$ cat src/rtl/enc_pwm_mixer_if.sv
// Signal bundle between an encoder/PWM mixer and whatever drives its knobs and consumes its outputs.
// The master side owns the raw encoder lines and fade control; the slave side returns PWM, levels and busy.
interface enc_pwm_mixer_if #(
    parameter int CHANNELS = 3,
    parameter int WIDTH    = 8
);
    logic [CHANNELS-1:0]       enc_a;
    logic [CHANNELS-1:0]       enc_b;
    logic                      fade_en;
    logic [CHANNELS-1:0]       pwm_out;
    logic [CHANNELS*WIDTH-1:0] level_out;
    logic                      busy;

    modport master (
        output enc_a, enc_b, fade_en,
        input  pwm_out, level_out, busy
    );

    modport slave (
        input  enc_a, enc_b, fade_en,
        output pwm_out, level_out, busy
    );
endinterface

$ cat src/rtl/enc_pwm_mixer.sv
// N-channel quadrature-encoder to PWM mixer: per-channel debounce, detent decode, optional
// rate-limited fade, and a shared free-running PWM counter with wrap-aligned duty updates.
module enc_pwm_mixer #(
    parameter int CHANNELS = 3,
    parameter int WIDTH    = 8,
    parameter int HIST_LEN = 8,
    parameter int FADE_DIV = 256,
    parameter int SATURATE = 1
) (
    input logic             clk,
    input logic             reset,
    enc_pwm_mixer_if.slave  bus
);
    localparam int               PS_W    = $clog2(FADE_DIV);
    localparam logic [PS_W-1:0]  PS_LAST = PS_W'(FADE_DIV - 1);
    localparam logic [PS_W-1:0]  PS_ONE  = PS_W'(1);
    localparam logic [WIDTH-1:0] LVL_MAX = '1;
    localparam logic [WIDTH-1:0] LVL_ONE = WIDTH'(1);

    logic [HIST_LEN-1:0] r_histA [CHANNELS];
    logic [HIST_LEN-1:0] r_histB [CHANNELS];
    logic [CHANNELS-1:0] r_dbA;
    logic [CHANNELS-1:0] r_dbB;
    logic [CHANNELS-1:0] r_prevA;

    logic [WIDTH-1:0]    r_target  [CHANNELS];
    logic [WIDTH-1:0]    r_current [CHANNELS];
    logic [WIDTH-1:0]    r_applied [CHANNELS];
    logic [WIDTH-1:0]    r_pwmCount;
    logic [PS_W-1:0]     r_prescale;
    logic [CHANNELS-1:0] r_pwm;
    logic                r_busy;

    logic [WIDTH-1:0]    w_nextTarget  [CHANNELS];
    logic [WIDTH-1:0]    w_nextCurrent [CHANNELS];
    logic                w_tick;
    logic                w_wrap;
    logic                w_anyDiff;

    assign w_tick = (r_prescale == PS_LAST);
    assign w_wrap = (r_pwmCount == LVL_MAX);

    // A debounced output only flips once the whole history agrees, so short glitches never reach decode.
    always_ff @(posedge clk) begin
        if (!reset) begin
            for (int i = 0; i < CHANNELS; i++) begin
                r_histA[i] <= '0;
                r_histB[i] <= '0;
            end
            r_dbA   <= '0;
            r_dbB   <= '0;
            r_prevA <= '0;
        end else begin
            for (int i = 0; i < CHANNELS; i++) begin
                r_histA[i] <= {r_histA[i][HIST_LEN-2:0], bus.enc_a[i]};
                r_histB[i] <= {r_histB[i][HIST_LEN-2:0], bus.enc_b[i]};
                if (&r_histA[i]) begin
                    r_dbA[i] <= 1'b1;
                end else if (~|r_histA[i]) begin
                    r_dbA[i] <= 1'b0;
                end
                if (&r_histB[i]) begin
                    r_dbB[i] <= 1'b1;
                end else if (~|r_histB[i]) begin
                    r_dbB[i] <= 1'b0;
                end
            end
            r_prevA <= r_dbA;
        end
    end

    always_comb begin
        for (int i = 0; i < CHANNELS; i++) begin
            w_nextTarget[i]  = r_target[i];
            w_nextCurrent[i] = r_current[i];
            if (r_dbA[i] && !r_prevA[i]) begin
                if (!r_dbB[i]) begin
                    if (SATURATE == 0 || r_target[i] != LVL_MAX) begin
                        w_nextTarget[i] = r_target[i] + LVL_ONE;
                    end
                end else begin
                    if (SATURATE == 0 || r_target[i] != '0) begin
                        w_nextTarget[i] = r_target[i] - LVL_ONE;
                    end
                end
            end
            // Fading steps toward the target as it stood before this edge's decode.
            if (!bus.fade_en) begin
                w_nextCurrent[i] = r_target[i];
            end else if (w_tick) begin
                if (r_current[i] < r_target[i]) begin
                    w_nextCurrent[i] = r_current[i] + LVL_ONE;
                end else if (r_current[i] > r_target[i]) begin
                    w_nextCurrent[i] = r_current[i] - LVL_ONE;
                end
            end
        end
    end

    always_comb begin
        w_anyDiff = 1'b0;
        for (int i = 0; i < CHANNELS; i++) begin
            if (r_current[i] != r_target[i]) begin
                w_anyDiff = 1'b1;
            end
        end
    end

    always_ff @(posedge clk) begin
        if (!reset) begin
            for (int i = 0; i < CHANNELS; i++) begin
                r_target[i]  <= '0;
                r_current[i] <= '0;
            end
            r_prescale <= '0;
            r_busy     <= 1'b0;
        end else begin
            for (int i = 0; i < CHANNELS; i++) begin
                r_target[i]  <= w_nextTarget[i];
                r_current[i] <= w_nextCurrent[i];
            end
            r_prescale <= w_tick ? '0 : r_prescale + PS_ONE;
            r_busy     <= w_anyDiff;
        end
    end

    // Duty changes are latched only at the counter wrap so no PWM period is ever truncated.
    always_ff @(posedge clk) begin
        if (!reset) begin
            for (int i = 0; i < CHANNELS; i++) begin
                r_applied[i] <= '0;
            end
            r_pwmCount <= '0;
            r_pwm      <= '0;
        end else begin
            for (int i = 0; i < CHANNELS; i++) begin
                if (w_wrap) begin
                    r_applied[i] <= r_current[i];
                end
                r_pwm[i] <= (r_pwmCount < r_applied[i]);
            end
            r_pwmCount <= r_pwmCount + LVL_ONE;
        end
    end

    assign bus.pwm_out = r_pwm;
    assign bus.busy    = r_busy;

    for (genvar g = 0; g < CHANNELS; g++) begin : g_level
        assign bus.level_out[g*WIDTH +: WIDTH] = r_applied[g];
    end
endmodule

$ cat src/flat_wrapper.sv
// flat-port wrapper written by rule: the top's interface ports become plain ports
module enc_pwm_mixer_flat 
#(
    parameter int CHANNELS = 3,
    parameter int WIDTH    = 8,
    parameter int HIST_LEN = 8,
    parameter int FADE_DIV = 256,
    parameter int SATURATE = 1
)
  (clk, reset, bus_enc_a, bus_enc_b, bus_fade_en, bus_pwm_out, bus_level_out, bus_busy);
  enc_pwm_mixer_if #(.CHANNELS(CHANNELS), .WIDTH(WIDTH)) bus_i ();
  input logic clk;
  input logic reset;
  input wire logic [$bits(bus_i.enc_a)-1:0] bus_enc_a;
  input wire logic [$bits(bus_i.enc_b)-1:0] bus_enc_b;
  input wire logic [$bits(bus_i.fade_en)-1:0] bus_fade_en;
  output wire logic [$bits(bus_i.pwm_out)-1:0] bus_pwm_out;
  output wire logic [$bits(bus_i.level_out)-1:0] bus_level_out;
  output wire logic [$bits(bus_i.busy)-1:0] bus_busy;
  assign bus_i.enc_a = bus_enc_a;
  assign bus_i.enc_b = bus_enc_b;
  assign bus_i.fade_en = bus_fade_en;
  assign bus_pwm_out = bus_i.pwm_out;
  assign bus_level_out = bus_i.level_out;
  assign bus_busy = bus_i.busy;
  enc_pwm_mixer #(.CHANNELS(CHANNELS), .WIDTH(WIDTH), .HIST_LEN(HIST_LEN), .FADE_DIV(FADE_DIV), .SATURATE(SATURATE)) u_core (.clk(clk), .reset(reset), .bus(bus_i));
endmodule
$ cat config.mk
export PLATFORM = asap7
export DESIGN_NAME = enc_pwm_mixer_flat
export DESIGN_NICKNAME = d
export VERILOG_FILES = /design/src/rtl/enc_pwm_mixer_if.sv /design/src/rtl/enc_pwm_mixer.sv /design/src/flat_wrapper.sv
export SDC_FILE = /design/constraint.sdc
export NUM_CORES = 1
export LEC_CHECK = 0
export ABC_AREA = 1
export BUFFER_PORTS_ARGS = -buffer_cell BUFx2_ASAP7_75t_R
export CAP_MARGIN = 20
export CORE_UTILIZATION = 30
export CORNER = BC
export DETAILED_ROUTE_END_ITERATION = 10
export PLACE_DENSITY = 0.43
export SYNTH_ARGS = -nofsm -noshare
export SYNTH_HDL_FRONTEND = slang
export SYNTH_SLANG_ARGS = --single-unit
$ cat constraint.sdc
# times in ps, capacitances in fF
create_clock -name clk -period 290 [get_ports clk]
set_input_delay 29 -clock clk [delete_from_list [all_inputs] [get_ports clk]]
set_output_delay 29 -clock clk [all_outputs]
set_load 5 [all_outputs]
### After elaboration in Yosys (flattened, before gate mapping)

Memories as Yosys holds them, arrays and structs flattened.
Index checks and enable logic that the tools add are counted.

* $add $sub $neg: 14
* $mul: 0
* div/mod/pow operators: 0
* order comparisons: 9
* eq/ne operators: 14
* shift operators: 0
* multiplexer cells: 59
* bitwise gates (word level): 16
* reductions and logical operators: 22

Operator list (count)
* $mux W8: 39
* $add A8 B1 Y8 const B: 8
* $lt A8 B8 Y1: 6
* $reduce_and A8 Y1: 6
* $reduce_or A8 Y1: 6
* $sub A8 B1 Y8 const B: 6
* $gt A8 B8 Y1: 3
* $ne A8 B8 Y1: 3
* $ne A8 B8 Y1 const B: 3
* $reduce_bool A8 Y1: 3
* $mux W1: 20
* $eq A8 B8 Y1 const B: 2
* $or A1 B1 Y1: 15
* $ne A2 B1 Y1 const B: 6
* $logic_and A1 B1 Y1: 3
* $logic_not A1 Y1: 3
* $reduce_or A2 Y1: 1
* $not A1 Y1: 1

* register bits: 29
* bits in latches: 0
* RAM bits: 120
* memory bits (read-only): 0
* input bits: 9
* output and inout bits: 28
* logic and storage cells: 150
* memories: 5

Memories
* u_core.r_applied: depth 3, width 8, read ports 3, clocked after Yosys merged registers in 0, wr ports 3, line enc_pwm_mixer.sv:28 `logic [WIDTH-1:0] r_applied [CHANNELS];`
* u_core.r_current: depth 3, width 8, read ports 3, clocked after Yosys merged registers in 0, wr ports 3, line enc_pwm_mixer.sv:27 `logic [WIDTH-1:0] r_current [CHANNELS];`
* u_core.r_histA: depth 3, width 8, read ports 3, clocked after Yosys merged registers in 0, wr ports 3, line enc_pwm_mixer.sv:20 `logic [HIST_LEN-1:0] r_histA [CHANNELS];`
* u_core.r_histB: depth 3, width 8, read ports 3, clocked after Yosys merged registers in 0, wr ports 3, line enc_pwm_mixer.sv:21 `logic [HIST_LEN-1:0] r_histB [CHANNELS];`
* u_core.r_target: depth 3, width 8, read ports 3, clocked after Yosys merged registers in 0, wr ports 3, line enc_pwm_mixer.sv:26 `logic [WIDTH-1:0] r_target [CHANNELS];`

### Depth between registers and ports, before layout

Gate-level depths: netlist (run 1).

* depth after elaboration: 6
* mapped depth: 16
* mapped depth without buffers: 16

### Worst setup path after synthesis (run 1)

Ideal clock, no wire load.

* kind: reg2reg
* start: memory u_core.r_target[1][6], in the netlist u_core.r_target[0][14]
* end: memory u_core.r_current[1][6], in the netlist u_core.r_current[0][14]
* library setup time: 13.9 ps
* arrival time: 255.4 ps
* required time: 276.1 ps
* path slack: 20.8 ps
* cell stages (with the launch flop): 14
* buffers on the path: 0
* period minus slack after synthesis: 269.2 ps
* cell sequence: DFFHQNx1 > XOR2x1 > NOR2x2 > NAND2x1 > OAI21x1 > NOR2x2 > FAx1 > INVx1 > AOI21x1 > NAND2x1 > NOR2x1 > OA21x2 > OAI21x1 > AOI21x1

RTL lines (line)
* from (decl): enc_pwm_mixer.sv:26
* to (decl): enc_pwm_mixer.sv:27

==> results of run 1 <==
critical path, cell delays in order (launching register included):
cell and delay (ps):
DFFHQNx1 56, XOR2x1 27, NOR2x2 12, NAND2x1 8, OAI21x1 15, NOR2x2 19
FAx1 19, INVx1 13, AOI21x1 14, NAND2x1 12, NOR2x1 14, NOR2x1 12
NOR2x1 10, OAI21x1 8, AOI21x1 10
power groups by stage:
stage               clock (W)  combinational, W  sequential (W)
floorplan                   0         0.0000554        0.000815
global placement            0         0.0000668        0.000816
detailed placement          0         0.0000665        0.000816
CTS                   0.00110         0.0000716        0.000793
global route          0.00113         0.0000750        0.000792
finish                0.00108         0.0000707        0.000793
layer usage:
layer / global-route usage, % / up-vias / wire length (um)
M4: 1.80 / 43 / 99
M3: 12.3 / 185 / 1350
M5: 1.98 / 0 / 56
M1: - / 3682 / -
M6: 0 / 0 / 0
M7: 0 / - / 0
M2: 15.5 / 4981 / 1330
worst min-delay path by stage:
stage | endpoint | slack (ps)
3_5_place_dp | u_core.r_histA[0][11] | 37
4_1_cts | u_core.r_dbB[2] | 0.5
3_3_place_gp | u_core.r_histA[0][12] | 37
6_report | u_core.r_histA[0][8] | 6
5_1_grt | u_core.r_histA[0][8] | 2
2_1_floorplan | u_core.r_histA[0][0] | 31
logic make-up (layout without fill, tap and decap cells):
logic type / after synthesis / count (layout) / synth area share, %
xor gates and xnor gates: 68 / 68 / 8.08
AOI/OAI and AO/OA: 283 / 283 / 23.7
adders and majority gates: 17 / 17 / 2.00
and+or+nand+nor: 340 / 340 / 25.1
DFF: 149 / 149 / 31.6
buffers and inverters: 223 / 313 / 9.49
what timing repair did:
action,CTS,global route
hold buffers,17,2
endpoints found under the hold margin,6,5
gates resized for setup,0,0
setup buffers,0,0
through the flow:
step | util, % | hold slack (ps)
final | 34.4 | 5.57
after global routing | 34.4 | 2.18
after CTS | 34.3 | 0.518
after detailed placement | 32.1 | 36.8
after global placement | 32.1 | 36.5
after floorplan | - | 31.2
layout by cell type (no fill, tap or decap), types with 16 or more instances in the layout:
master,instances
AND2x2,19
AND3x1,34
AO21x1,38
AO22x1,33
AOI21x1,54
AOI22x1,30
BUFx16f,16
BUFx2,57
BUFx3,51
DFFHQNx1,149
INVx1,141
INVx2,18
NAND2x1,70
NAND3x1,25
NOR2x1,116
OA21x2,60
OAI21x1,53
XOR2x2,40
sequential cells by signal, summed over array words and instances, names as in the netlist, 8 cells and up:
register           count
u_core.r_histB        24
u_core.r_prescale      8
u_core.r_applied      24
u_core.r_pwmCount      8
u_core.r_target       24
u_core.r_current      24
u_core.r_histA        24
area by class of cell:
type	instances	area (um^2)
fillers	2116	295
multi-input cells	708	80.8
flip-flops and latches	149	43.4
repair buffers	107	8.62
inverters	174	8.34
clock buffers	21	6.33
well taps	156	4.55
clock inverters	11	2.30
==> out/metrics.yaml, run 1 <==
placement:
  dp_hpwl_mm: 2.17
  port_buffers: 36
  dpl_worst_slack_ps: 17.5
  placed_area_um2: 144
  gp_congestion: 0.537
  post-place-cells: 1275
yosys:
  syn_area_um2: 137
  yosysTopAreaCell: "DFFHQNx1"
  synthesis.nets: 1096
  synth_common_cells: "DFFHQNx1, INVx1, NOR2x1, NAND2x1, OA21x2"
  synth.top_cell.area_share_pct: 31.6
  ys.warnings.count: 5
  post-synth-top-count-cell: "DFFHQNx1"
  post_synth_num_cell_types: 39
  synth-seq-area-share_pct: 31.6
  netlist_top_cells_area: "DFFHQNx1, NOR2x1, XOR2x2"
  dominantRegCellSynth: "DFFHQNx1"
  synth_cells: 1080
  synth_area_per_cell_um2: 0.127
  yosys_register_bits: 149
  synthArstFlopShare_pct: 0
layout:
  final_nets: 1173
  drive_gt1_share_pct: 29.7
  syn_to_final_growth_pct: 12.5
  fin_cells: 1326
  final_area_um2: 154
  antennaDiodeCount: 0
pwr:
  leakage_nw: 110
  pwr-share-clk_pct: 55.5
  cellInternalPower_w: 0.00147
  total_power_w: 0.00194
  power_frac_comb_pct: 3.6
  p_sw_share_pct: 24.1
  seqPwrFrac_pct: 40.8
  p_sw_w: 0.000467
  p_per_area_nw_per_um2: 12600
  ir_worst_vdd_mv: 6.30
sta:
  rsz0062_at_grt: "no"
  fin_ws_ps: 19.9
  tightestPinTransition_ps: 112
  setup_violations: 0
  hold_viol: 0
  finalCriticalPeriod_ps: 270
  maxClockFrequency_mhz: 3700
  skew_ps: 5.17
  finalMaxSlewViolations: 0
  period_share_pct: 93.1
  tns_ps: 0
  slew_headroom_pct: 64.9
floorplan:
  start_util_pct: 30.6
  ios: 37
  rows: 78
  core-area_um2: 449
  dieArea_um2: 547
  die_h_um: 23.4
  die_w_um: 23.4
routing:
  via_per_inst: 6.71
  via_count: 8891
  route.detailed.drc: 0
  dr.pass1.iters: 2
  routedWlPerCell_um: 2.14
  postRouteAntennaNets: 0
  routed_wl_mm: 2.84
  drtIter0Drc: 121
setup_path:
  r2r_setup_slack_ps: 20
  timing.rr.end: "u_core.r_current[0][22]"
  crit_start: "u_core.r_target[0][22]"
  reg2regPathDepth: 14
  end_kind: "flip-flop"
  crit_type: "reg -> reg"
  critical_path.startpoint_type: "flip-flop"
  crit_fanout: 6
  crit_arrival_ps: 317
  r2r-start: "u_core.r_target[0][22]"
  crit_required_ps: 337
  crit_end: "u_core.r_current[0][22]"
min_path:
  hp-start: "bus_enc_a[1]"
  hp-class: "in -> reg"
  holdPathStages: 4
global_route:
  grt_overflow: 0
  grt_max_degree: 40
  grt_pass1_wl_mm: 4.41
  track_usage_pct: 6.45
  grt_pass1_vias: 8148
run:
  maxCapViolCount: 0
clocking:
  clk_latency_ps: 62
  cts_buffers: 17
  clkTransAtPathRegs_ps: 12
  cts_sinks: 149
  cts-root-buf: "BUFx8"
  cts.path.max_buffers: 2
  cts_tree: "built"
  h-tree-depth: 4
run_status:
  status: "finished clean"
Power figures use the tool's default switching activity.
==> run 2: changes to the inputs <==
clock period = 311 ps   (was 290 ps; I/O delays follow)
==> run 2 against run 1 <==
  * First-iteration DRC count fell by 39%
  * Sequential power fell by 6.8%
  * Cell count fell by 1.4%
  * Critical path type unchanged
  * Largest cell class unchanged
  * Critical endpoint is now u_core.r_current[0][6]
  * Highest routed layer unchanged
  * Sequential share of layout area rose by 0.43 points
  * Total power fell by 9.2%
==> out/metrics.yaml, run 2 (synthesis gave the netlist of run 1 again) <==
setup_path:
  crit_path_frequent_cell: "NOR2x2"
  end_kind: "flip-flop"
  max_stage_delay_ps: 61
  crit_fanout: 7
  critical_path.top_delay_family: "simple AND/OR/NAND/NOR gates"
  crit_required_ps: 360
  cpMaxStageDelayCell: "DFFHQNx1"
  critical_path.startpoint_type: "flip-flop"
  path_buf_inv: 1
  crit_chain: "XOR2x1 -> NOR2x2 -> NAND3x1 -> NOR2x2 -> NOR2x2 -> FAx1 -> INVx1 -> AOI21x1 -> NAND2x1 -> NOR2x1 -> OA21x2 -> OAI21x1 -> AOI21x1"
  crit_arrival_ps: 336
  crit_type: "reg -> reg"
pwr:
  p_per_area_nw_per_um2: 11600
  ir_worst_vdd_mv: 5.15
  leakage_nw: 108
clocking:
  cts_setup_buffers: 0
  cts_sinks: 149
  cts_tree: "built"
  cts_resized: 0
  h-tree-depth: 4
  cts-root-buf: "BUFx8"
  clk_latency_ps: 66
  clkTransAtPathRegs_ps: 11
  cts.path.max_buffers: 2
  cts_buffers: 17
  cts.hold.buffers_added: 17
sta:
  maxClockFrequency_mhz: 3490
  tns_ps: 0
  finalCriticalPeriod_ps: 287
  tightestPinTransition_ps: 124
  skew_ps: 10.7
  hold_viol: 0
  rsz0062_at_grt: "no"
  finalMaxSlewViolations: 0
  whs_ps: 5.65
  setup_violations: 0
  period_share_pct: 92.3
  slew_headroom_pct: 61.2
routing:
  route.detailed.drc: 0
  routed_wl_mm: 2.82
  dr.pass1.iters: 3
  routedWlPerCell_um: 2.15
  via_count: 8797
  via_per_inst: 6.73
  postRouteAntennaNets: 0
  drtIter0Drc: 74
run_status:
  status: "finished clean"
layout:
  finalCoreUtilization_pct: 33.9
  final_nets: 1155
  drive_gt1_share_pct: 28.6
  syn_to_final_growth_pct: 10.8
  antennaDiodeCount: 0
  final_common_cell: "DFFHQNx1"
  final_cell_mix: "DFFHQNx1, INVx1, NOR2x1"
global_route:
  track_usage_pct: 6.48
  grt_pass1_vias: 8313
  grt_pass1_wl_mm: 4.47
  grt_max_degree: 26
  grt_overflow: 0
floorplan:
  start_util_pct: 30.6
  die_h_um: 23.4
  ios: 37
  die_w_um: 23.4
  dieArea_um2: 547
  core-area_um2: 449
  rows: 78
placement:
  gp_congestion: 0.541
  port_buffers: 36
  dp_hpwl_mm: 2.17
run:
  maxCapViolCount: 0
min_path:
  hp-class: "in -> reg"
run 2: final cells by class:
class                      instances  area, um^2
fill                            2153         297
multi-input combinational        708        80.8
sequential                       149        43.4
inverter                         174        8.34
timing repair buffer              89        7.17
clock buffer                      20        6.05
tap                              156        4.55
clock inverter                    12        1.71
run 2: routing by layer:
layer | up-vias | routed length (um) | global-route usage (%) | part of all wire, %
M1 | 3650 | - | - | -
M2 | 4911 | 1320 | 15.9 | 47
M3 | 198 | 1340 | 12.2 | 48
M4 | 38 | 113 | 2.14 | 4.0
M5 | 0 | 39 | 1.43 | 1.4
M6 | 0 | 0 | 0 | 0
M7 | - | 0 | 0 | 0
run 2: where the power goes:
group | internal (W) | switching, W | total, W
Sequential | 0.000732 | 0.00000719 | 0.000739
Combinational | 0.0000262 | 0.0000401 | 0.0000663
Clock | 0.000589 | 0.000367 | 0.000956
run 2: worst paths after layout:
path	depth (start not counted)	slack (ps)	startpoint	end
hold / removal	4	6	bus_enc_b[0]	u_core.r_histB[0][0]
setup reg to reg	13	24	u_core.r_target[0][6]	u_core.r_current[0][6]
setup / recovery	13	24	u_core.r_target[0][6]	u_core.r_current[0][6]
hold reg to reg	1	32	u_core.r_histA[0][10]	u_core.r_histA[0][11]
run 2: through the flow:
step | setup WS, ps | instances | area, um^2 | total power [W]
floorplan | 41.8 | 1080 | 137 | 0.000811
finish | 24.1 | 1308 | 152 | 0.00176
CTS | 26.0 | 1307 | 152 | 0.00178
detailed placement | 22.7 | 1258 | 143 | 0.000823
global route | 10.5 | 1308 | 152 | 0.00181
global placement | 26.3 | 1258 | 143 | 0.000823
run 2: tightest hold or removal path, delay by kind of cell:
family	cells	cell delay [ps]
buffers and inverters	3	34
and+or+nand+nor	1	12
==> run 3: changes to the inputs <==
CAP_MARGIN = unset   (was 20)
RECOVER_POWER = 100   (was unset)
==> run 3 against run 2 <==
  * Sequential power is essentially flat
  * Global-route usage is the same
  * Critical endpoint unchanged
  * First-iteration DRC count grew 6.8%
  * Largest power group unchanged
==> out/metrics.yaml, run 3 (synthesis gave the netlist of run 1 again) <==
run_status:
  status: "finished clean"
placement:
  gp_congestion: 0.541
  port_buffers: 36
  dp_hpwl_mm: 2.17
  placed_area_um2: 143
floorplan:
  core-area_um2: 449
  start_util_pct: 30.6
  ios: 37
  die_h_um: 23.4
  dieArea_um2: 547
  rows: 78
  die_w_um: 23.4
routing:
  dr.pass1.iters: 3
  via_count: 8809
  route.detailed.drc: 0
  drtIter0Drc: 79
  postRouteAntennaNets: 0
  via_per_inst: 6.73
  routedWlPerCell_um: 2.16
  routed_wl_mm: 2.82
sta:
  period_share_pct: 93.0
  hold_viol: 0
  finalMaxSlewViolations: 0
  skew_ps: 10.9
  slew_headroom_pct: 52.7
  tns_ps: 0
  finalCriticalPeriod_ps: 289
  tightestPinTransition_ps: 151
  maxClockFrequency_mhz: 3460
  setup_violations: 0
  rsz0062_at_grt: "no"
clocking:
  cts.path.max_buffers: 2
  cts_setup_buffers: 0
  clk_latency_ps: 67
  clkTransAtPathRegs_ps: 11
  cts-root-buf: "BUFx8"
  cts_buffers: 17
  cts_tree: "built"
  cts_sinks: 149
  h-tree-depth: 4
global_route:
  track_usage_pct: 6.48
  grt_pass1_vias: 8313
  grt_max_degree: 26
  grt_pass1_wl_mm: 4.47
  grt_overflow: 0
setup_path:
  reg2regPathDepth: 13
  crit_arrival_ps: 336
  end_kind: "flip-flop"
  crit_fanout: 7
  crit_required_ps: 358
  critical_path.startpoint_type: "flip-flop"
  crit_type: "reg -> reg"
layout:
  final_common_cell: "DFFHQNx1"
  drive_gt1_share_pct: 27.7
  antennaDiodeCount: 0
  final_nets: 1155
  syn_to_final_growth_pct: 10.3
  final_area_um2: 152
  finalCoreUtilization_pct: 33.7
  final_cell_mix: "DFFHQNx1, INVx1, NOR2x1"
  fillCellCount: 2165
pwr:
  leakage_nw: 107
  total_power_w: 0.00176
  ir_worst_vdd_mv: 5.16
  p_per_area_nw_per_um2: 11600
min_path:
  hp-class: "in -> reg"
  holdPathStages: 4
run:
  maxCapViolCount: 0
## run 3: per-layer routing
layer | vias to the layer above | GRT usage, % | routed length (um)
M7 | - | 0 | 0
M6 | 0 | 0 | 0
M5 | 0 | 1.43 | 39
M4 | 35 | 2.14 | 111
M3 | 197 | 12.2 | 1350
M2 | 4927 | 15.9 | 1320
M1 | 3650 | - | -
## run 3: layout make-up
cell class / instances / area, um^2 / share of cell area, %
Tap cell: 156 / 4.55 / 3.00
Sequential cell: 149 / 43.4 / 28.7
Timing Repair Buffer: 89 / 6.94 / 4.58
Clock inverter: 12 / 1.71 / 1.13
Clock buffer: 20 / 6.05 / 3.99
Multi-Input combinational cell: 708 / 80.5 / 53.2
Inverter: 174 / 8.27 / 5.46
## run 3: critical path: stages (launching register included)
cell	delay [ps]
DFFHQNx1	61
XOR2x1	31
NOR2x2	13
NAND3x1	11
NOR2x2	18
NOR2x2	18
FAx1	19
INVx1	13
AOI21x1	16
NAND2x1	15
NOR2x1	14
OA21x2	19
OAI21x1	8
AOI21x1	9
## run 3: worst paths after layout
check	slack (ps)	end	start
worst max-delay path	22	u_core.r_current[0][6]	u_core.r_target[0][6]
worst min-delay path	6	u_core.r_histB[0][0]	bus_enc_b[0]
worst max register to register	22	u_core.r_current[0][6]	u_core.r_target[0][6]
worst min register to register	32	u_core.r_histA[0][11]	u_core.r_histA[0][10]
## run 3: where the power goes
| part | internal [W] | switching (W) | leakage [nW] |
|---|---|---|---|
| sequential | 0.000732 | 0.00000718 | 24.5 |
| combinational | 0.0000252 | 0.0000397 | 75.5 |
| clock | 0.000589 | 0.000367 | 6.92 |
## run 3: metrics by stage
step           hold slack (ps)  instances  setup slack (ps)
5_1_grt                   1.57       1308              7.90
3_5_place_dp              36.4       1258              22.7
3_3_place_gp              36.2       1258              26.3
4_1_cts                   2.44       1307              26.0
2_1_floorplan             33.3       1080              41.8
6_report                  5.85       1308              21.8
## run 3: what timing repair did
item	4_1_cts	5_1_grt
hold endpoints to repair	7	1
hold buffers	17	1
gates resized for setup	0	0
